Note: the PDK is modified. The flow below ran on ASAP7 with modified .lib files, in which the cells' delays, pin capacitances and power were randomly rescaled. The results are therefore not those of the original ASAP7. The other PDK files (.lef, .gds, wire RC) are unchanged.

[src/rtl/pipe_pkg.sv]
// Shared types and constants for the 8-bit, 8-register pipelined datapath.
package pipe_pkg;

    localparam int DW = 8;
    localparam int AW = 3;

    typedef enum logic [1:0] {
        FWD_RF   = 2'b00,
        FWD_EXWB = 2'b01,
        FWD_HIST = 2'b10
    } fwd_sel_t;

    typedef struct packed {
        logic [AW-1:0] rd;
        logic [DW-1:0] result;
        logic          we;
    } wb_bus_t;

endpackage

[src/rtl/ex_wb_stage_fwd_unit.sv]
// Combinational operand forwarding: picks the newest pending write to rs,
// falling back to the register-file value captured in ID.
module fwd_unit
    import pipe_pkg::*;
(
    input  logic [AW-1:0] rs_i,
    input  logic [DW-1:0] rf_data_i,
    input  wb_bus_t       exwb_i,
    input  wb_bus_t       hist_i,
    output fwd_sel_t      sel_o,
    output logic [DW-1:0] op_o
);

    always_comb begin
        sel_o = FWD_RF;
        op_o  = rf_data_i;
        // EX/WB is checked first so the younger write shadows the history entry.
        if (exwb_i.we && (exwb_i.rd == rs_i)) begin
            sel_o = FWD_EXWB;
            op_o  = exwb_i.result;
        end else if (hist_i.we && (hist_i.rd == rs_i)) begin
            sel_o = FWD_HIST;
            op_o  = hist_i.result;
        end
    end

endmodule

[src/rtl/ex_wb_stage.sv]
// Execute stage and EX/WB register with two-deep writeback forwarding.
// Optional zero/carry flag outputs are built when EX_FLAGS_EN is defined.
module ex_wb_stage
    import pipe_pkg::*;
(
    input  logic          clk,
    input  logic          rst,
    input  logic          stall,
    input  logic          flush,
    input  logic [AW-1:0] rs1,
    input  logic [AW-1:0] rs2,
    input  logic [AW-1:0] rd,
    input  logic [DW-1:0] ext_data,
    input  logic [DW-1:0] data1,
    input  logic [DW-1:0] data2,
    input  logic          regwrite,
    input  logic          wbsel,
    output logic [AW-1:0] rdout,
    output logic [DW-1:0] resultout,
    output logic          regwriteout,
    output logic [1:0]    fwd1out,
    output logic [1:0]    fwd2out
`ifdef EX_FLAGS_EN
    ,
    output logic          zflagout,
    output logic          cflagout
`endif
);

    wb_bus_t       exwb_q, exwb_d;
    wb_bus_t       hist_q, hist_d;
    fwd_sel_t      fwd1_q, fwd1_d;
    fwd_sel_t      fwd2_q, fwd2_d;
    fwd_sel_t      sel1, sel2;
    logic [DW-1:0] op1, op2;
    logic [DW-1:0] sum;
    logic [DW-1:0] result;

    fwd_unit u_fwd1 (
        .rs_i      (rs1),
        .rf_data_i (data1),
        .exwb_i    (exwb_q),
        .hist_i    (hist_q),
        .sel_o     (sel1),
        .op_o      (op1)
    );

    fwd_unit u_fwd2 (
        .rs_i      (rs2),
        .rf_data_i (data2),
        .exwb_i    (exwb_q),
        .hist_i    (hist_q),
        .sel_o     (sel2),
        .op_o      (op2)
    );

`ifdef EX_FLAGS_EN
    logic carry;
    logic zflag_q, zflag_d;
    logic cflag_q, cflag_d;

    always_comb begin
        {carry, sum} = {1'b0, op1} + {1'b0, op2};
    end
`else
    always_comb begin
        sum = op1 + op2;
    end
`endif

    always_comb begin
        result = wbsel ? ext_data : sum;
    end

    always_comb begin
        exwb_d = exwb_q;
        hist_d = hist_q;
        fwd1_d = fwd1_q;
        fwd2_d = fwd2_q;
`ifdef EX_FLAGS_EN
        zflag_d = zflag_q;
        cflag_d = cflag_q;
`endif
        // A flush still ages the retiring write so it stays forwardable.
        if (flush) begin
            hist_d = exwb_q;
            exwb_d = '0;
            fwd1_d = FWD_RF;
            fwd2_d = FWD_RF;
`ifdef EX_FLAGS_EN
            zflag_d = 1'b0;
            cflag_d = 1'b0;
`endif
        end else if (!stall) begin
            hist_d        = exwb_q;
            exwb_d.rd     = rd;
            exwb_d.result = result;
            exwb_d.we     = regwrite;
            fwd1_d        = sel1;
            fwd2_d        = sel2;
`ifdef EX_FLAGS_EN
            zflag_d = (result == '0);
            cflag_d = carry & ~wbsel;
`endif
        end
    end

    always_ff @(posedge clk) begin
        if (rst) begin
            exwb_q <= '0;
            hist_q <= '0;
            fwd1_q <= FWD_RF;
            fwd2_q <= FWD_RF;
`ifdef EX_FLAGS_EN
            zflag_q <= 1'b0;
            cflag_q <= 1'b0;
`endif
        end else begin
            exwb_q <= exwb_d;
            hist_q <= hist_d;
            fwd1_q <= fwd1_d;
            fwd2_q <= fwd2_d;
`ifdef EX_FLAGS_EN
            zflag_q <= zflag_d;
            cflag_q <= cflag_d;
`endif
        end
    end

    assign rdout       = exwb_q.rd;
    assign resultout   = exwb_q.result;
    assign regwriteout = exwb_q.we;
    assign fwd1out     = fwd1_q;
    assign fwd2out     = fwd2_q;
`ifdef EX_FLAGS_EN
    assign zflagout = zflag_q;
    assign cflagout = cflag_q;
`endif

endmodule

[config.mk]
export PLATFORM = asap7
export DESIGN_NAME = ex_wb_stage
export DESIGN_NICKNAME = d
export VERILOG_FILES = /design/src/rtl/pipe_pkg.sv /design/src/rtl/ex_wb_stage_fwd_unit.sv /design/src/rtl/ex_wb_stage.sv
export SDC_FILE = /design/constraint.sdc
export NUM_CORES = 1
export LEC_CHECK = 0
export BC_NLDM_LIB_FILES = /design/modified/asap7sc7p5t_AO_RVT_FF_nldm_211120.lib /design/modified/asap7sc7p5t_INVBUF_RVT_FF_nldm_220122.lib /design/modified/asap7sc7p5t_OA_RVT_FF_nldm_211120.lib /design/modified/asap7sc7p5t_SIMPLE_RVT_FF_nldm_211120.lib /design/modified/asap7sc7p5t_SEQ_RVT_FF_nldm_220123.lib
export BUFFER_PORTS_ARGS = -buffer_cell BUFx2_ASAP7_75t_R
export CORE_UTILIZATION = 30
export CORNER = BC
export DETAILED_ROUTE_END_ITERATION = 6
export SLEW_MARGIN = 10
export SYNTH_ARGS = -nofsm -noshare
export SYNTH_HDL_FRONTEND = slang
export SYNTH_SLANG_ARGS = --single-unit
[constraint.sdc]
# times in ps, capacitances in fF
create_clock -name clk -period 510 [get_ports clk]
set_input_delay 102 -clock clk [delete_from_list [all_inputs] [get_ports clk]]
set_output_delay 102 -clock clk [all_outputs]
set_load 5 [all_outputs]
[asap7_excerpts/config.mk]
# Some lines of asap7/config.mk
# The design's config.mk overrides what is set with ?=.
export DONT_USE_CELLS          = *x1p*_ASAP7* *xp*_ASAP7*
export DONT_USE_CELLS          += SDF* ICG*
export IO_PLACER_H             ?= M4
export IO_PLACER_V             ?= M5
export MIN_ROUTING_LAYER       ?= M2
export MIN_CLK_ROUTING_LAYER   ?= M4
export MAX_ROUTING_LAYER       ?= M7
[asap7_excerpts/tech.lef]
# Some lines of asap7/lef/asap7_tech_1x_201209.lef
LAYER M2
  TYPE ROUTING ;
  DIRECTION HORIZONTAL ;
  WIDTH 0.018 ;
  PITCH 0.045 0.036 ;
END M2
LAYER M3
  TYPE ROUTING ;
  DIRECTION VERTICAL ;
  PITCH 0.036 ;
  WIDTH 0.018 ;
END M3
LAYER M4
  TYPE ROUTING ;
  DIRECTION HORIZONTAL ;
  PITCH 0.048 ;
  WIDTH 0.024 ;
END M4
LAYER M5
  TYPE ROUTING ;
  DIRECTION VERTICAL ;
  PITCH 0.048 ;
  WIDTH 0.024 ;
END M5
LAYER M6
  TYPE ROUTING ;
  DIRECTION HORIZONTAL ;
  PITCH 0.064 ;
  WIDTH 0.032 ;
END M6
LAYER M7
  TYPE ROUTING ;
  DIRECTION VERTICAL ;
  PITCH 0.064 ;
  WIDTH 0.032 ;
  TYPE ROUTING ;
  DIRECTION VERTICAL ;
END M7
# Some lines of asap7/lef/asap7sc7p5t_28_R_1x_220121a.lef
SITE asap7sc7p5t
  CLASS CORE ;
  SIZE 0.054 BY 0.270 ;
END asap7sc7p5t
[asap7_excerpts/setRC.tcl]
# Some lines of asap7/setRC.tcl
# Resistance in kohm and capacitance in fF, per um of wire. Final timing uses extracted values instead.
set_layer_rc -layer M2 -resistance 4.62311E-02 -capacitance 1.84542E-01
set_layer_rc -layer M3 -resistance 3.63251E-02 -capacitance 1.53955E-01
set_layer_rc -layer M4 -resistance 2.03083E-02 -capacitance 1.89434E-01
set_layer_rc -layer M5 -resistance 1.93005E-02 -capacitance 1.71593E-01
set_layer_rc -layer M6 -resistance 1.18619E-02 -capacitance 1.76146E-01
set_layer_rc -layer M7 -resistance 1.25311E-02 -capacitance 1.47030E-01
set_wire_rc -signal -resistance 3.23151E-02 -capacitance 1.73323E-01
set_wire_rc -clock -resistance 5.13971E-02 -capacitance 1.44549E-01
[asap7_excerpts/modified/cells.lib]
/* modified .lib (not the original values) */
/* An excerpt, not the whole library; the values are the modified ones that the flow read. Cells:
   for some kinds of gate, the type with the most total area after synthesis (run 1). It also covers
   part of the worst setup path after layout (run 1). Some of that path's arcs have their delay
   table, with only the index points near the path's slews and loads. Of an arc's conditions, only
   those that set its delay on the path are kept. The other tables are samples, cut to their first
   index points. All files have the units and conditions of the first. Everything else is left out.
   */
/* /design/modified/asap7sc7p5t_AO_RVT_FF_nldm_211120.lib (modified) */
library (asap7sc7p5t_AO_RVT_FF_nldm_211120) {
  delay_model : table_lookup;
  capacitive_load_unit (1,ff);
  leakage_power_unit : "1pW";
  time_unit : "1ps";
  voltage_unit : "1V";
  nom_voltage : 0.77;
  lu_table_template (delay_template_7x7_x1) {
    variable_1 : input_net_transition;
    variable_2 : total_output_net_capacitance;
  }
  power_lut_template (power_template_7x7_x1) {
    variable_1 : input_transition_time;
    variable_2 : total_output_net_capacitance;
  }
  cell (AO211x2_ASAP7_75t_R) {
    area : 0.23328;
    pin (Y) {
      direction : output;
      function : "(A1 * A2) + (B) + (C)";
      timing () {
        related_pin : "B";
        timing_sense : positive_unate;
        timing_type : combinational;
        when : "(A1 * !A2 * !C)";
        cell_fall (delay_template_7x7_x1) {
          index_1 ("10, 20");
          index_2 ("1.44, 2.88");
          values ( \
            "14.6376, 16.6502", \
            "16.4151, 18.4274" \
          );
        }
      }
    }
    pin (A1) {
      direction : input;
      capacitance : 0.75927;
    }
    pin (A2) {
      direction : input;
      capacitance : 0.71948;
    }
    pin (B) {
      direction : input;
      capacitance : 0.686876;
    }
    pin (C) {
      direction : input;
      capacitance : 0.717489;
    }
  }
  cell (AO21x1_ASAP7_75t_R) {
    area : 0.08748;
    leakage_power () {
      value : 111.541;
    }
    pin (Y) {
      direction : output;
      function : "(A1 * A2) + (B)";
      internal_power () {
        related_pin : "B";
        when : "(!A1 * !A2)";
        rise_power (power_template_7x7_x1) {
          index_1 ("5, 10, 20");
          index_2 ("0.72, 1.44, 2.88");
          values ( \
            "0.171897, 0.179984, 0.186997", \
            "0.163643, 0.170298, 0.177556", \
            "0.15881, 0.164842, 0.172508" \
          );
        }
      }
    }
    pin (A1) {
      direction : input;
      capacitance : 0.471206;
    }
    pin (A2) {
      direction : input;
      capacitance : 0.481971;
    }
    pin (B) {
      direction : input;
      capacitance : 0.482192;
    }
  }
}
/* /design/modified/asap7sc7p5t_INVBUF_RVT_FF_nldm_220122.lib (modified) */
library (asap7sc7p5t_INVBUF_RVT_FF_nldm_211120) {
  lu_table_template (delay_template_7x7_x1) {
    variable_1 : input_net_transition;
    variable_2 : total_output_net_capacitance;
  }
  cell (BUFx2_ASAP7_75t_R) {
    area : 0.0729;
    leakage_power () {
      value : 140.905;
    }
    pin (Y) {
      direction : output;
      function : "A";
      timing () {
        related_pin : "A";
        timing_sense : positive_unate;
        timing_type : combinational;
        cell_rise (delay_template_7x7_x1) {
          index_1 ("5, 10, 20");
          index_2 ("2.88, 5.76");
          values ( \
            "10.1477, 12.8954", \
            "11.1769, 13.9263", \
            "12.9981, 15.7406" \
          );
        }
      }
    }
    pin (A) {
      direction : input;
      capacitance : 0.455863;
    }
  }
  cell (INVx1_ASAP7_75t_R) {
    area : 0.04374;
    leakage_power () {
      value : 82.1928;
    }
    pin (Y) {
      direction : output;
      function : "!A";
      timing () {
        related_pin : "A";
        timing_sense : negative_unate;
        timing_type : combinational;
        cell_rise (delay_template_7x7_x1) {
          index_1 ("5, 10, 20");
          index_2 ("0.72, 1.44, 2.88");
          values ( \
            "3.24328, 4.47649, 6.89132", \
            "4.16623, 5.52662, 7.93057", \
            "5.47239, 7.2794, 10.1268" \
          );
        }
      }
    }
    pin (A) {
      direction : input;
      capacitance : 0.676879;
    }
  }
}
/* /design/modified/asap7sc7p5t_OA_RVT_FF_nldm_211120.lib (modified) */
library (asap7sc7p5t_OA_RVT_FF_nldm_211120) {
  lu_table_template (delay_template_7x7_x1) {
    variable_1 : input_net_transition;
    variable_2 : total_output_net_capacitance;
  }
  power_lut_template (power_template_7x7_x1) {
    variable_1 : input_transition_time;
    variable_2 : total_output_net_capacitance;
  }
  cell (OA211x2_ASAP7_75t_R) {
    area : 0.11664;
    leakage_power () {
      value : 172.496;
    }
    pin (Y) {
      direction : output;
      function : "(A1 * B * C) + (A2 * B * C)";
      internal_power () {
        related_pin : "C";
        when : "(!A1 * A2 * B)";
        rise_power (power_template_7x7_x1) {
          index_1 ("5, 10");
          index_2 ("1.44, 2.88, 5.76");
          values ( \
            "0.314432, 0.322652, 0.335304", \
            "0.311516, 0.319458, 0.332219" \
          );
        }
      }
    }
    pin (A1) {
      direction : input;
      capacitance : 0.535754;
    }
    pin (A2) {
      direction : input;
      capacitance : 0.564715;
    }
    pin (B) {
      direction : input;
      capacitance : 0.432647;
    }
    pin (C) {
      direction : input;
      capacitance : 0.442788;
    }
  }
  cell (OA21x2_ASAP7_75t_R) {
    area : 0.10206;
    pin (Y) {
      direction : output;
      function : "(A1 * B) + (A2 * B)";
      timing () {
        related_pin : "A2";
        timing_sense : positive_unate;
        timing_type : combinational;
        cell_fall (delay_template_7x7_x1) {
          index_1 ("5, 10, 20");
          index_2 ("1.44, 2.88");
          values ( \
            "17.0597, 19.5696", \
            "18.4708, 20.9291", \
            "21.5007, 23.9709" \
          );
        }
      }
    }
    pin (A1) {
      direction : input;
      capacitance : 0.612173;
    }
    pin (A2) {
      direction : input;
      capacitance : 0.642005;
    }
    pin (B) {
      direction : input;
      capacitance : 0.629958;
    }
  }
}
/* /design/modified/asap7sc7p5t_SIMPLE_RVT_FF_nldm_211120.lib (modified) */
library (asap7sc7p5t_SIMPLE_RVT_FF_nldm_250407) {
  lu_table_template (delay_template_7x7) {
    variable_1 : input_net_transition;
    variable_2 : total_output_net_capacitance;
  }
  cell (AND2x2_ASAP7_75t_R) {
    area : 0.08748;
    cell_leakage_power : 191.004;
    leakage_power () {
      value : 191.004;
    }
    pin (Y) {
      direction : output;
      function : "(A * B)";
      timing () {
        related_pin : "A";
        timing_sense : positive_unate;
        timing_type : combinational;
        cell_rise (delay_template_7x7) {
          index_1 ("5, 10, 20");
          index_2 ("1.44, 2.88, 5.76");
          values ( \
            "9.96866, 11.6756, 14.6201", \
            "10.634, 12.3393, 15.2799", \
            "11.8215, 13.5359, 16.4852" \
          );
        }
      }
    }
    pin (A) {
      direction : input;
      capacitance : 0.452422;
    }
    pin (B) {
      direction : input;
      capacitance : 0.461609;
    }
  }
  cell (FAx1_ASAP7_75t_R) {
    area : 0.20412;
    cell_leakage_power : 341.761;
    leakage_power () {
      value : 341.761;
    }
    pin (CON) {
      direction : output;
      function : "(!A * !B) + (!A * !CI) + (!B * !CI)";
      timing () {
        related_pin : "A";
        timing_sense : negative_unate;
        timing_type : combinational;
        cell_rise (delay_template_7x7) {
          index_1 ("5, 10, 20");
          index_2 ("0.72, 1.44, 2.88");
          values ( \
            "10.3941, 13.1912, 18.724", \
            "11.3963, 14.2028, 19.752", \
            "13.2296, 16.0359, 21.5991" \
          );
        }
      }
    }
    pin (SN) {
      direction : output;
      function : "(A * B * !CI) + (A * !B * CI) + (!A * B * CI) + (!A * !B * !CI)";
    }
    pin (A) {
      direction : input;
      capacitance : 1.369;
    }
    pin (B) {
      direction : input;
      capacitance : 1.50213;
    }
    pin (CI) {
      direction : input;
      capacitance : 1.10636;
    }
  }
  cell (NAND2x1_ASAP7_75t_R) {
    area : 0.08748;
    cell_leakage_power : 113.185;
    leakage_power () {
      value : 113.185;
    }
    pin (Y) {
      direction : output;
      function : "(!A) + (!B)";
      timing () {
        related_pin : "A";
        timing_sense : negative_unate;
        timing_type : combinational;
        cell_rise (delay_template_7x7) {
          index_1 ("5, 10");
          index_2 ("0.72, 1.44");
          values ( \
            "7.44474, 9.36691", \
            "9.01822, 10.9519" \
          );
        }
      }
    }
    pin (A) {
      direction : input;
      capacitance : 0.927923;
    }
    pin (B) {
      direction : input;
      capacitance : 0.929273;
    }
  }
  cell (NOR2x1_ASAP7_75t_R) {
    area : 0.08748;
    cell_leakage_power : 89.9109;
    leakage_power () {
      value : 89.9109;
    }
    pin (Y) {
      direction : output;
      function : "(!A * !B)";
      timing () {
        related_pin : "A";
        timing_sense : negative_unate;
        timing_type : combinational;
        cell_rise (delay_template_7x7) {
          index_1 ("5, 10, 20");
          index_2 ("0.72, 1.44");
          values ( \
            "4.11866, 5.26536", \
            "4.85846, 6.04176", \
            "5.81156, 7.22238" \
          );
        }
      }
    }
    pin (A) {
      direction : input;
      capacitance : 0.729925;
    }
    pin (B) {
      direction : input;
      capacitance : 0.739807;
    }
  }
  cell (OR2x2_ASAP7_75t_R) {
    area : 0.08748;
    cell_leakage_power : 210.394;
    leakage_power () {
      value : 210.394;
    }
    pin (Y) {
      direction : output;
      function : "(A) + (B)";
    }
    pin (A) {
      direction : input;
      capacitance : 0.407624;
    }
    pin (B) {
      direction : input;
      capacitance : 0.40615;
    }
  }
  cell (OR4x1_ASAP7_75t_R) {
    area : 0.10206;
    pin (Y) {
      direction : output;
      function : "(A) + (B) + (C) + (D)";
      timing () {
        related_pin : "D";
        timing_sense : positive_unate;
        timing_type : combinational;
        cell_fall (delay_template_7x7) {
          index_1 ("5, 10");
          index_2 ("5.76, 11.52, 23.04");
          values ( \
            "24.1816, 32.5111, 48.4033", \
            "24.646, 32.9752, 48.8653" \
          );
        }
      }
    }
    pin (A) {
      direction : input;
      capacitance : 0.46642;
    }
    pin (B) {
      direction : input;
      capacitance : 0.435688;
    }
    pin (C) {
      direction : input;
      capacitance : 0.434757;
    }
    pin (D) {
      direction : input;
      capacitance : 0.447615;
    }
  }
  cell (XNOR2x2_ASAP7_75t_R) {
    area : 0.16038;
    cell_leakage_power : 262.421;
    leakage_power () {
      value : 262.421;
    }
    pin (Y) {
      direction : output;
      function : "(A * B) + (!A * !B)";
      timing () {
        related_pin : "B";
        timing_sense : negative_unate;
        timing_type : combinational;
        when : "!A";
        cell_fall (delay_template_7x7) {
          index_1 ("10, 20");
          index_2 ("1.44, 2.88");
          values ( \
            "15.9713, 17.5768", \
            "17.1556, 18.762" \
          );
        }
      }
    }
    pin (A) {
      direction : input;
      capacitance : 0.779213;
    }
    pin (B) {
      direction : input;
      capacitance : 0.730325;
    }
  }
}
/* /design/modified/asap7sc7p5t_SEQ_RVT_FF_nldm_220123.lib (modified) */
library (asap7sc7p5t_SEQ_RVT_FF_nldm_220123) {
  lu_table_template (delay_template_7x7) {
    variable_1 : input_net_transition;
    variable_2 : total_output_net_capacitance;
  }
  power_lut_template (passive_power_template_7x1) {
    variable_1 : input_transition_time;
  }
  cell (DFFHQNx1_ASAP7_75t_R) {
    area : 0.2916;
    leakage_power () {
      value : 351.126;
    }
    pin (QN) {
      direction : output;
      function : "IQN";
      timing () {
        related_pin : "CLK";
        timing_sense : non_unate;
        timing_type : rising_edge;
        cell_rise (delay_template_7x7) {
          index_1 ("5, 10, 20");
          index_2 ("0.72, 1.44");
          values ( \
            "27.3415, 30.0398", \
            "28.6155, 31.2816", \
            "30.6923, 33.3923" \
          );
        }
      }
    }
    pin (CLK) {
      direction : input;
      capacitance : 0.407168;
      internal_power () {
        when : "(!D * !QN)";
        fall_power (passive_power_template_7x1) {
          index_1 ("5, 10");
          values ( \
            "0.70804, 0.702325" \
          );
        }
      }
    }
    pin (D) {
      direction : input;
      capacitance : 0.484653;
    }
    ff (IQN,IQNN) {
      clocked_on : "CLK";
      next_state : "!D";
    }
  }
}
(results with the modified .lib)
Word-level counts from Yosys, hierarchy flattened

Index checks and enable logic that the tools add are counted.

Bits of input ports: 39
Flip-flop bits (word level): 28
Output and inout bits: 16

Reduce and logical (&&, ||, !) cells: 5
Eq/ne operators: 5
Add/subtract/negate cells: 1
Mux-type cells: 11

Operators by type and width:

| cell               | count |
|---|---|
| $mux 8             | 5 |
| $mux 12            | 2 |
| $eq 3x3->1         | 4 |
| $add 8x8->8        | 1 |
| $mux 2             | 4 |
| $logic_and 1x1->1  | 4 |
| $ne 2x1->1 const B | 1 |
| $reduce_or 2->1    | 1 |

Depth between registers and ports, before layout

Gate-level depths: netlist (run 1).

Depth in word-level cells: 6
Depth in mapped cells: 13

Cells and area by module

Synthesis (run 1) repeated with hierarchy kept, for this count alone.

Cell total of the unflattened synthesis: 260
Area total of the unflattened synthesis: 32.076 µm²

By module, submodules not included:

| module      | times used | area each (µm²) | seq. area each (µm²) | cells each |
|---|---|---|---|---|
| ex_wb_stage | 1          | 22.074          | 8.165                | 178 |
| fwd_unit    | 2          | 5.001           | 0.000                | 41 |

Worst setup path before layout (run 1)

OpenSTA, ideal clock, no wires.

Path kind: input-to-reg
From: in rs1[1]
To: reg exwb_q (netlist bit resultout[7])
Setup time: 12.1 ps
Stages on the path: 11
Data required time: 497.9 ps
Data arrival time: 276.1 ps
Setup slack: 221.8 ps
Cell sequence: XNOR2x2 > OR4x1 > BUFx6f > AOI211x1 > AO221x1 > OA21x2 > AO211x2 > AO21x2 > OA222x2 > XNOR2x1 > OA21x2

Cells in the longest elaborated chain, start to end: 6

RTL lines:

| what                   | RTL line                   | RTL |
|---|---|---|
| start: declaration     | ex_wb_stage.sv:10          | `input logic [AW-1:0] rs1,` |
| $eq 3x3->1             | ex_wb_stage_fwd_unit.sv:21 | `end else if (hist_i.we && (hist_i.rd == rs_i)) begin` |
| $logic_and 1x1->1      | ex_wb_stage_fwd_unit.sv:21 |  |
| $mux 8                 | ex_wb_stage_fwd_unit.sv:21 |  |
| $mux 8 *               | ex_wb_stage_fwd_unit.sv:18 | `if (exwb_i.we && (exwb_i.rd == rs_i)) begin` |
| $add 8x8->8 *          | ex_wb_stage.sv:67          | `sum = op1 + op2;` |
| $mux 8 *               | ex_wb_stage.sv:72          | `result = wbsel ? ext_data : sum;` |
| end signal: assignment | ex_wb_stage.sv:119         | `exwb_q <= exwb_d;` |
| end: declaration       | ex_wb_stage.sv:30          | `wb_bus_t exwb_q, exwb_d;` |

Mark *: on every way between the ends. The rest lies on a longest branch, timed or not.
A chain may end at the register's enable or synchronous reset.

Worst setup path in the final report (run 1)

From: in rs2[2]
To: reg exwb_q (netlist bit resultout[7])

Cells in the longest elaborated chain, start to end: 6

RTL lines:

| what               | RTL line                   | RTL |
|---|---|---|
| start: declaration | ex_wb_stage.sv:11          | `input logic [AW-1:0] rs2,` |
| $eq 3x3->1         | ex_wb_stage_fwd_unit.sv:21 |  |
| $logic_and 1x1->1  | ex_wb_stage_fwd_unit.sv:21 |  |
| $mux 8             | ex_wb_stage_fwd_unit.sv:21 |  |
| $mux 8 *           | ex_wb_stage_fwd_unit.sv:18 |  |
| $add 8x8->8 *      | ex_wb_stage.sv:67          |  |
| $mux 8 *           | ex_wb_stage.sv:72          |  |

Marked as above.

Cells and area after synthesis (run 1), for the excerpt's cell types

Cells by type:

| library cell     | count | area (µm²) |
|---|---|---|
| DFFHQNx1         | 28    | 8.165 |
| OA211x2          | 34    | 3.966 |
| AO21x1           | 32    | 2.799 |
| XNOR2x2          | 16    | 2.566 |
| NAND2x1          | 25    | 2.187 |
| AND2x2           | 18    | 1.575 |
| INVx1            | 28    | 1.225 |
| OA21x2           | 10    | 1.021 |
| BUFx2            | 13    | 0.948 |
| OR2x2            | 7     | 0.612 |
| AO211x2          | 2     | 0.467 |
| OR4x1            | 4     | 0.408 |
| NOR2x1           | 3     | 0.262 |
| FAx1             | 1     | 0.204 |
| other types (19) | 63    | 8.223 |
| all cells        | 284   | 34.628 |

Slew, load and delay along the final worst setup path (run 1)

Loads are pin plus wire capacitance. Wire resistance can move a delay away from a plain table lookup.

Path kind: input-to-reg
Arrival at the input port: 102.0 ps

Arc by arc:

| library cell | arc   | transitions | input wire delay (ps) | input slew (ps) | fanout | output load (fF) | cell delay (ps) |
|---|---|---|---|---|---|---|---|
| BUFx2        | A->Y  | rise->rise  | 0.0                   | 0.1             | 4      | 3.89             | 9.9 |
| XNOR2x2      | B->Y  | rise->fall  | 0.6                   | 10.3            | 2      | 0.97             | 15.5 |
| OR4x1        | D->Y  | fall->fall  | 0.0                   | 4.7             | 12     | 11.66            | 30.4 |
| AO21x1       | A2->Y | fall->fall  | 2.2                   | 41.4            | 4      | 3.12             | 22.6 |
| OA211x2      | A2->Y | fall->fall  | 0.1                   | 16.0            | 1      | 0.47             | 23.7 |
| AO221x1      | C->Y  | fall->fall  | 0.0                   | 8.8             | 2      | 2.45             | 22.0 |
| AO211x2      | B->Y  | fall->fall  | 0.3                   | 14.6            | 3      | 1.76             | 15.9 |
| AO21x2       | A1->Y | fall->fall  | 0.1                   | 7.1             | 2      | 1.85             | 15.1 |
| OA222x2      | C2->Y | fall->fall  | 0.1                   | 7.5             | 1      | 1.29             | 23.5 |
| XNOR2x1      | B->Y  | fall->fall  | 0.1                   | 9.4             | 1      | 0.82             | 9.0 |
| OA21x2       | A2->Y | fall->fall  | 0.1                   | 5.7             | 1      | 0.54             | 15.7 |

Data arrival time: 309.0 ps
Data required time: 534.8 ps
Setup slack: 225.8 ps

(results with the modified .lib)
==> impl_metrics.py, run 1 <==
metrics = {
    "outcome": {
        "status": "complete, no violations",
    },
    "clocking": {
        "clockRootBuffer": "BUFx4",
        "total_cts_buffers": 3,
        "clock_tree.buffer_depth": 2,
        "h-tree-depth": 1,
        "number_of_hold_buffers_added_after_cts": 0,
        "setup_repair_bufs_after_cts": 0,
        "tritoncts": "built",
        "clkSlewWorstSetupHoldPaths_ps": 14,
        "clock-sinks": 28,
        "clk-insertion-delay-late_ps": 27,
        "resized_cells_post_cts": 0,
    },
    "route": {
        "average_vias_per_placed_instance": 6.823,
        "detailroute.via_count": 2743,
        "detailedRoute.firstIterationViolations": 49,
        "m3_wire_length_um": 401,
        "route.detailed.wl_per_inst_um": 2.117,
        "m4RoutedLength_um": 71,
        "first_pass_iters": 4,
        "final_antenna_net_count": 0,
        "drcViolationCount": 0,
        "route.final.wire_length_um": 851,
        "wirelength_m2_um": 353,
    },
    "yosys": {
        "synth-main-ff-cell": "DFFHQNx1",
        "async_flop_share_pct": 0,
        "syn-instance-count": 284,
        "post_synth_instance_area_um2": 34.63,
        "synth_nets": 324,
        "synth_seq_area_share_pct": 23.58,
        "synth-warning-count": 1,
        "postSynthAreaPerCell_um2": 0.1219,
        "postSynthRegisterBits": 28,
        "synth.distinct_cells": 33,
    },
    "global_routing": {
        "groute.usage.overall_pct": 6.301,
        "pin_count_of_the_biggest_net_entering_global_routing": 28,
        "grt_pass1_vias": 2623,
        "wire_length_of_the_first_global_routing_pass_um": 1323,
        "globalRouteOverflowTotal": 0,
    },
    "power_and_ir_drop": {
        "vdd_ir_drop_max_uv": 1432,
        "leakage_nw": 46.80,
        "power_density_mw_per_mm2": 5599,
        "finalPower_w": 0.0002225,
    },
    "floorplan": {
        "floorplan.core_area_um2": 112.6,
        "die_x_um": 12.74,
        "dieHeight_um": 12.74,
        "fp.dieArea_um2": 162.4,
        "number_of_rows_created_at_floorplan": 39,
        "io_count": 55,
        "start_util_pct": 30.76,
    },
    "timing": {
        "finalClockSkew_ps": 1.763,
        "fmax_mhz": 3518,
        "final_min_period_over_clock_period_pct": 55.73,
        "worst_slew_pin_slew_ps": 60.17,
        "final_max_slew_viol_count": 0,
        "rsz0062_at_grt": "false",
        "finalCriticalPeriod_ps": 284.2,
        "setup_total_neg_slack_ps": 0,
        "final-setup-viol-count": 0,
        "hold_vio_cnt_final": 0,
        "timing.slew.headroom_pct": 81.20,
    },
    "final_layout": {
        "layout.cells.most_common": "BUFx2",
        "final_cell_mix": "54 x BUFx2, 34 x OA211x2, 32 x AO21x1",
        "area_delta_synth_final_pct": 14.74,
        "drive_above_1_share_pct": 50.93,
        "antennaDiodeCount": 0,
        "fin_nets": 366,
    },
    "place": {
        "port-buffer-count": 54,
        "dp_hpwl_um": 667.8,
        "gp_routability_congestion": 0.5276,
    },
    "worst_setup_path": {
        "critPathRequiredTime_ps": 535,
        "path_class": "primary input to flip-flop",
        "worst_setup_path_start_kind": "primary input",
        "largest_driver_fanout_on_the_critical_path": 12,
        "critPathArrivalTime_ps": 309,
        "worst_setup_path_end_kind": "flip-flop",
    },
    "worst_hold_path": {
        "worstHoldPathType": "flip-flop to flip-flop",
    },
    "job": {
        "cap_violations": 0,
    },
}
stage by stage:
| stage | hold WS [ps] | util, % | std cells | area, um^2 | setup slack (ps) |
|---|---|---|---|---|---|
| 3_5_place_dp | 37.53 | 35.02 | 399 | 39.42 | 192.1 |
| 4_1_cts | 38.00 | 35.29 | 402 | 39.73 | 225.1 |
| 5_1_grt | 38.75 | 35.29 | 402 | 39.73 | 220.7 |
| 3_3_place_gp | 37.63 | 35.02 | 399 | 39.42 | 193.3 |
| 6_report | 37.84 | 35.29 | 402 | 39.73 | 225.8 |
| 2_1_floorplan | 36.30 | - | 284 | 34.63 | 221.8 |
final cells by class:
type,count,area [um^2]
Multi-Input combinational cell,211,23.82
Fill cell,554,72.86
Inverter,28,1.225
Tap cell,78,2.274
Sequential cell,28,8.165
Timing Repair Buffer,54,3.937
Clock buffer,3,0.3062
synthesized netlist by cell type (3+ instances only):
| cell | n | area share (%) |
|---|---|---|
| OA211x2 | 34 | 11 |
| AO21x1 | 32 | 8.1 |
| DFFHQNx1 | 28 | 24 |
| INVx1 | 28 | 3.5 |
| NAND2x1 | 25 | 6.3 |
| AND2x2 | 18 | 4.5 |
| XNOR2x2 | 16 | 7.4 |
| XOR2x2 | 16 | 7.4 |
| BUFx2 | 13 | 2.7 |
| OA21x2 | 10 | 2.9 |
| AND5x1 | 7 | 2.4 |
| OR2x2 | 7 | 1.8 |
| OR3x1 | 7 | 1.8 |
| AND3x1 | 4 | 1.0 |
| AO221x1 | 4 | 1.7 |
| OR4x1 | 4 | 1.2 |
| AND4x1 | 3 | 0.88 |
| AOI211x1 | 3 | 1.5 |
| AOI21x1 | 3 | 1.0 |
| NOR2x1 | 3 | 0.76 |
worst paths after layout:
check | cells after the start | endpoint | from | slack, ps
worst max-delay path | 11 | resultout[7] | rs2[2] | 226
worst min-delay path | 2 | fwd1out[1] | fwd1out[1] | 38
worst max register to register | 10 | resultout[7] | hist_q[10] | 268
worst min register to register | 2 | fwd1out[1] | fwd1out[1] | 38
routing by layer:
| layer | part of all wire [%] | vias to the layer above | GRT usage (%) |
|---|---|---|---|
| M7 | 0 | - | 0 |
| M6 | 0 | 0 | 0 |
| M5 | 2.9 | 0 | 1.387 |
| M4 | 8.3 | 35 | 1.880 |
| M3 | 47 | 169 | 12.44 |
| M2 | 41 | 1455 | 14.92 |
| M1 | - | 1084 | - |
cell families (layout without fill, tap and decap cells):
kind of cell               after synthesis  in the layout  synth area share (%)
AOI/OAI and AO/OA                       95             95                 30.74
and+or+nand+nor                         80             80                 21.26
buffers and inverters                   45             85                 7.621
xor gates and xnor gates                34             34                 15.83
DFF                                     28             28                 23.58
adders and majority gates                2              2                0.9684
flip-flops by register name (all words and copies together), names as in the netlist:
name,cells
fwd1out,2
fwd2out,2
hist_q,12
rdout,3
regwriteout,1
resultout,8
report_power, final:
group          internal (W)  switching, W
registers         0.0000848    0.00000371
clock network     0.0000139     0.0000215
logic             0.0000672     0.0000312
worst max-delay path, cell delays in order:
cell and delay, ps:
BUFx2 10, XNOR2x2 15, OR4x1 30, AO21x1 23, OA211x2 24, AO221x1 22, AO211x2 16, AO21x2 15
OA222x2 24, XNOR2x1 9, OA21x2 16
No activity file was read; power rests on OpenSTA's default activity.
==> inputs of run 2 (changes only) <==
==> constraint.sdc (replaced) <==
# times in ps, capacitances in fF
create_clock -name clk -period 280 [get_ports clk]
set_input_delay 56 -clock clk [delete_from_list [all_inputs] [get_ports clk]]
set_output_delay 56 -clock clk [all_outputs]
set_load 5 [all_outputs]
(results with the modified .lib)
==> impl_metrics.py, run 2 (synthesis results as in run 1) <==
metrics = {
    "place": {
        "placed_cell_area_um2": 39.95,
        "dp_hpwl_um": 679.6,
        "port-buffer-count": 54,
        "gp_routability_congestion": 0.5581,
    },
    "clocking": {
        "resized_cells_post_cts": 0,
        "clockRootBuffer": "BUFx4",
        "h-tree-depth": 1,
        "clock-sinks": 28,
        "clk-insertion-delay-late_ps": 28,
        "tritoncts": "built",
        "clkSlewWorstSetupHoldPaths_ps": 17,
        "number_of_hold_buffers_added_after_cts": 0,
        "clock_tree.buffer_depth": 2,
        "total_cts_buffers": 3,
        "setup_repair_bufs_after_cts": 0,
    },
    "floorplan": {
        "die_x_um": 12.74,
        "fp.dieArea_um2": 162.4,
        "start_util_pct": 30.76,
        "floorplan.core_area_um2": 112.6,
        "dieHeight_um": 12.74,
        "number_of_rows_created_at_floorplan": 39,
        "io_count": 55,
    },
    "worst_setup_path": {
        "critPathRequiredTime_ps": 305,
        "path_class": "flip-flop to flip-flop",
        "rrSetupSlack_ps": 49,
        "worstReg2RegStart": "rdout[2]",
        "r2r_cells": 10,
        "worst_setup_path_end_kind": "flip-flop",
        "rr_endpoint": "resultout[7]",
        "critical_path.startpoint": "rdout[2]",
        "critPathArrivalTime_ps": 256,
        "slowest_stage": "DFFHQNx1",
        "largest_driver_fanout_on_the_critical_path": 10,
        "worst_setup_path_start_kind": "flip-flop",
        "cp_num_buf_inv": 0,
        "max_stage_delay_ps": 40,
        "crit_path_cell_trace": "XNOR2x2, OR4x2, AO21x1, OA211x2, AO221x1, AO211x2, AO21x2, OA222x2, XNOR2x1, OA21x2",
        "critPathTopFamily": "compound AO/OA/AOI/OAI gates",
    },
    "global_routing": {
        "wire_length_of_the_first_global_routing_pass_um": 1292,
        "groute.usage.overall_pct": 6.124,
        "globalRouteOverflowTotal": 0,
        "pin_count_of_the_biggest_net_entering_global_routing": 28,
        "grt_pass1_vias": 2665,
    },
    "final_layout": {
        "area_delta_synth_final_pct": 16.59,
        "layout.cells.most_common": "BUFx2",
        "fin_nets": 372,
        "num-fill-cells": 595,
        "largest_register_ff_count": 12,
        "drive_above_1_share_pct": 51.96,
        "antennaDiodeCount": 0,
        "final_cell_mix": "54 x BUFx2, 34 x OA211x2, 32 x AO21x1",
        "regMostFlops": "hist_q",
        "stdcell_area_um2": 40.37,
    },
    "route": {
        "route.final.wire_length_um": 840,
        "average_vias_per_placed_instance": 6.778,
        "drcViolationCount": 0,
        "wirelength_m2_um": 332,
        "m4RoutedLength_um": 69,
        "first_pass_iters": 4,
        "route.detailed.wl_per_inst_um": 2.054,
        "m3_wire_length_um": 410,
        "detailedRoute.firstIterationViolations": 100,
        "detailroute.via_count": 2772,
        "final_antenna_net_count": 0,
    },
    "power_and_ir_drop": {
        "finalPower_w": 0.0004139,
        "vdd_ir_drop_max_uv": 2890,
        "power_density_mw_per_mm2": 10250,
        "leakage_nw": 48.26,
    },
    "worst_hold_path": {
        "holdPathStages": 2,
        "min-delay-start": "fwd1out[1]",
        "worstHoldPathType": "flip-flop to flip-flop",
        "hold_path_end": "fwd1out[1]",
    },
    "timing": {
        "final_max_slew_viol_count": 0,
        "timing.slew.headroom_pct": 85.85,
        "rsz0062_at_grt": "false",
        "final_min_period_over_clock_period_pct": 82.37,
        "final-setup-viol-count": 0,
        "finalCriticalPeriod_ps": 230.6,
        "holdWs_ps": 37.78,
        "fmax_mhz": 4336,
        "worst_slew_pin_slew_ps": 45.28,
        "setup_total_neg_slack_ps": 0,
        "hold_vio_cnt_final": 0,
        "finalClockSkew_ps": 3.241,
    },
    "job": {
        "cap_violations": 0,
    },
    "outcome": {
        "status": "complete, no violations",
    },
}
[run 2: cell count changes in the layout (fill, tap and decap cells not counted), sizes merged]
| cell | change |
|---|---|
| BUF | +7 |
[run 2: report_power, final]
group	switching (W)	total [W]	leakage, nW	internal, W
sequential	0.00000670	0.000161	10.6	0.000154
clock	0.0000397	0.0000733	0.511	0.0000336
combinational	0.0000567	0.000180	37.1	0.000123
total	0.000103	0.000414	48.3	0.000311
[run 2: through the flow]
| stage | std cells | worst slack (ps) | util (%) |
|---|---|---|---|
| floorplan | 284 | 37.75 | - |
| global placement | 405 | 21.32 | 35.48 |
| detailed placement | 405 | 21.45 | 35.48 |
| CTS | 409 | 49.03 | 35.86 |
| global route | 409 | 44.56 | 35.86 |
| finish | 409 | 49.38 | 35.86 |
[run 2: layer usage]
| layer | up-vias | part of all wire, % | global-route usage, % |
|---|---|---|---|
| M7 | - | 0 | 0 |
| M2 | 1483 | 40 | 13.76 |
| M3 | 154 | 49 | 12.67 |
| M5 | 0 | 3.3 | 1.538 |
| M4 | 39 | 8.2 | 1.709 |
| M1 | 1096 | - | - |
| M6 | 0 | 0 | 0 |
[run 2: layout make-up]
type                            count  area (um^2)  area share, %
Timing Repair Buffer               60        4.461          11.05
Clock buffer                        4       0.4228          1.047
Sequential cell                    28        8.165          20.22
Tap cell                           78        2.274          5.634
Inverter                           28        1.225          3.034
Multi-Input combinational cell    211        23.82          59.01
[run 2: worst max path at each step]
stage | to | slack, ps | cells after the start
after floorplan | resultout[7] | 38 | 11
after global placement | resultout[6] | 21 | 12
after detailed placement | resultout[7] | 21 | 11
after CTS | resultout[7] | 49 | 10
after global routing | resultout[7] | 45 | 11
final | resultout[7] | 49 | 10
[run 2: worst min-delay path, cell delays in order, from the launching register on]
cell      delay [ps]
DFFHQNx1          33
OAI21x1            7
AND2x2             8
==> inputs of run 3 (changes only) <==
--- a/config.mk
+++ b/config.mk
@@ -5,6 +5,7 @@
 export SDC_FILE = /design/constraint.sdc
 export NUM_CORES = 1
 export LEC_CHECK = 0
+export ABC_AREA = 1
 export BC_NLDM_LIB_FILES = /design/modified/asap7sc7p5t_AO_RVT_FF_nldm_211120.lib /design/modified/asap7sc7p5t_INVBUF_RVT_FF_nldm_220122.lib /design/modified/asap7sc7p5t_OA_RVT_FF_nldm_211120.lib /design/modified/asap7sc7p5t_SIMPLE_RVT_FF_nldm_211120.lib /design/modified/asap7sc7p5t_SEQ_RVT_FF_nldm_220123.lib
 export BUFFER_PORTS_ARGS = -buffer_cell BUFx2_ASAP7_75t_R
 export CORE_UTILIZATION = 30
==> constraint.sdc (replaced) <==
# times in ps, capacitances in fF
create_clock -name clk -period 230 [get_ports clk]
set_input_delay 46 -clock clk [delete_from_list [all_inputs] [get_ports clk]]
set_output_delay 46 -clock clk [all_outputs]
set_load 5 [all_outputs]
(results with the modified .lib)
==> impl_metrics.py, run 3 <==
metrics = {
    "outcome": {
        "status": "complete, no violations",
    },
    "final_layout": {
        "regMostFlops": "hist_q",
        "layout.cells.most_common": "INVx1",
        "num-fill-cells": 665,
        "final_cell_mix": "82 x INVx1, 77 x NOR2x1, 54 x BUFx2",
        "multi_input_gate_area_in_the_final_layout_um2": 27.91,
        "fin_nets": 464,
        "area_delta_synth_final_pct": 14.89,
        "largest_register_ff_count": 12,
        "drive_above_1_share_pct": 35.70,
        "area.sequential_um2": 8.165,
        "antennaDiodeCount": 0,
        "instances_no_fill": 507,
    },
    "worst_setup_path": {
        "worst_setup_path_end_kind": "flip-flop",
        "worst_setup_path_start_kind": "flip-flop",
        "path_class": "flip-flop to flip-flop",
        "largest_driver_fanout_on_the_critical_path": 11,
        "critPathArrivalTime_ps": 199,
        "critPathRequiredTime_ps": 252,
    },
    "yosys": {
        "postSynthRegisterBits": 28,
        "synth-main-ff-cell": "DFFHQNx1",
        "synth_nets": 414,
        "synthMostInstantiatedCell": "INVx1",
        "synth_compound_area_share_pct": 20.48,
        "synth-warning-count": 1,
        "netlist.area_leader.share_pct": 19.94,
        "synth_comb_area_leader": "simple AND/OR/NAND/NOR gates",
        "synth_area_leader_cell": "DFFHQNx1",
        "synth_seq_area_share_pct": 19.94,
        "post_synth_fa_ha_maj_area_fraction_pct": 0.8191,
        "synth.distinct_cells": 26,
        "synth_top_cells_by_area": "DFFHQNx1 20%, NOR2x1 16%, OA21x2 12%, NOR3x1 11%, INVx1 8.8%",
        "yosys.area_share.simple_pct": 41.13,
        "post_synth_xor_area_fraction_pct": 5.734,
        "syn-instance-count": 374,
        "async_flop_share_pct": 0,
        "post_synth_instance_area_um2": 40.94,
        "synth_top_cells_by_count": "82 x INVx1, 77 x NOR2x1, 49 x OA21x2, 29 x NOR3x1, 28 x DFFHQNx1",
        "postSynthAreaPerCell_um2": 0.1095,
    },
    "power_and_ir_drop": {
        "power_density_mw_per_mm2": 10950,
        "leakage_nw": 52.64,
        "vdd_ir_drop_max_uv": 3192,
    },
    "route": {
        "m4RoutedLength_um": 54,
        "wirelength_m2_um": 355,
        "drcViolationCount": 0,
        "route.final.wire_length_um": 854,
        "route.detailed.wl_per_inst_um": 1.684,
        "average_vias_per_placed_instance": 5.824,
        "detailroute.via_count": 2953,
        "detailedRoute.firstIterationViolations": 56,
        "m3_wire_length_um": 412,
        "first_pass_iters": 2,
        "final_antenna_net_count": 0,
    },
    "clocking": {
        "h-tree-depth": 1,
        "clock_tree.buffer_depth": 2,
        "clock-sinks": 28,
        "clk-insertion-delay-late_ps": 27,
        "tritoncts": "built",
        "total_cts_buffers": 3,
        "setup_repair_bufs_after_cts": 0,
        "number_of_hold_buffers_added_after_cts": 0,
        "resized_cells_post_cts": 0,
        "clockRootBuffer": "BUFx4",
        "clkSlewWorstSetupHoldPaths_ps": 15,
    },
    "floorplan": {
        "dieHeight_um": 13.68,
        "die_x_um": 13.68,
        "number_of_rows_created_at_floorplan": 42,
        "io_count": 55,
        "floorplan.core_area_um2": 131.7,
        "fp.dieArea_um2": 187.2,
        "start_util_pct": 31.10,
    },
    "timing": {
        "setup_total_neg_slack_ps": 0,
        "finalClockSkew_ps": 1.380,
        "final_max_slew_viol_count": 0,
        "fmax_mhz": 5640,
        "worst_slew_pin_slew_ps": 53.81,
        "final_min_period_over_clock_period_pct": 77.08,
        "hold_vio_cnt_final": 0,
        "final-setup-viol-count": 0,
        "holdWs_ps": 27.26,
        "rsz0062_at_grt": "false",
        "timing.slew.headroom_pct": 83.18,
        "finalCriticalPeriod_ps": 177.3,
    },
    "place": {
        "port-buffer-count": 54,
        "dp_hpwl_um": 710.8,
        "gp_routability_congestion": 0.5489,
        "dpl_cells": 503,
    },
    "global_routing": {
        "pin_count_of_the_biggest_net_entering_global_routing": 19,
        "wire_length_of_the_first_global_routing_pass_um": 1392,
        "groute.usage.overall_pct": 5.675,
        "grt_pass1_vias": 2870,
        "globalRouteOverflowTotal": 0,
    },
    "worst_hold_path": {
        "worstHoldPathType": "primary input to flip-flop",
    },
    "job": {
        "cap_violations": 0,
    },
}
run 3: changes by cell type after synthesis, sizes merged, moves of 9 or more:
cell	previous run	this run
AND2	18	5
AOI21	3	22
NOR2	3	93
XNOR2	18	9
AO21	33	5
NAND2	25	3
NOR3	0	31
OA211	34	2
OA21	10	49
INV	28	89
AND3	4	19
XOR2	16	5
run 3: cells by family after synthesis:
logic type,count (synthesis)
buffers and inverters,100
adders and majority gates,2
AOI/OAI and AO/OA,79
xor gates and xnor gates,14
and+or+nand+nor,151
DFF,28
run 3: final timing paths:
| kind | from | endpoint | slack, ps | cells after the start |
|---|---|---|---|---|
| worst max-delay path | rdout[0] | resultout[6] | 53 | 19 |
| worst min register to register | hist_q[1] | hist_q[1] | 40 | 2 |
| worst max register to register | rdout[0] | resultout[6] | 53 | 19 |
| worst min-delay path | ext_data[4] | resultout[4] | 27 | 3 |
run 3: critical path, cell delays in order (launching register included):
cell      delay, ps
DFFHQNx1         39
AOI21x1           8
INVx1             4
NOR2x1           13
INVx1             6
NOR2x1           12
INVx1             7
AOI21x1           8
NOR2x1            6
INVx1             6
FAx1             11
INVx1             6
NOR3x1            9
NOR2x2            6
NOR3x1            6
NOR2x1            5
NOR2x1            4
NOR3x1            4
NOR2x1            4
NOR2x1            3
run 3: layout make-up:
| class | instances | area share [%] |
|---|---|---|
| clock buffers | 3 | 0.6510 |
| clock inverters | 1 | 0.1550 |
| flip-flops and latches | 28 | 17.36 |
| multi-input cells | 246 | 59.33 |
| inverters | 89 | 8.555 |
| repair buffers | 56 | 8.741 |
| well taps | 84 | 5.208 |
run 3: power breakdown:
part	switching (W)	internal, W
Clock	0.0000555	0.0000348
Combinational	0.000108	0.000122
Sequential	0.00000673	0.000188
Total	0.000170	0.000345
run 3: stage by stage:
step | setup slack [ps] | power [W] | utilization (%) | area (um^2)
after floorplan | 55.91 | 0.0003976 | - | 40.94
after global placement | 34.17 | 0.0004310 | 35.44 | 46.66
after detailed placement | 32.55 | 0.0004319 | 35.44 | 46.66
after CTS | 54.10 | 0.0005199 | 35.73 | 47.04
after global routing | 45.38 | 0.0005348 | 35.73 | 47.04
final | 52.71 | 0.0005152 | 35.73 | 47.04
run 3: per-layer routing:
metal | vias to the layer above | part of all wire (%) | track usage (%)
M7 | - | 0 | 0
M6 | 0 | 0 | 0
M5 | 0 | 3.6 | 1.605
M4 | 35 | 6.3 | 1.310
M3 | 132 | 48 | 11.50
M2 | 1552 | 42 | 13.06
M1 | 1234 | - | -
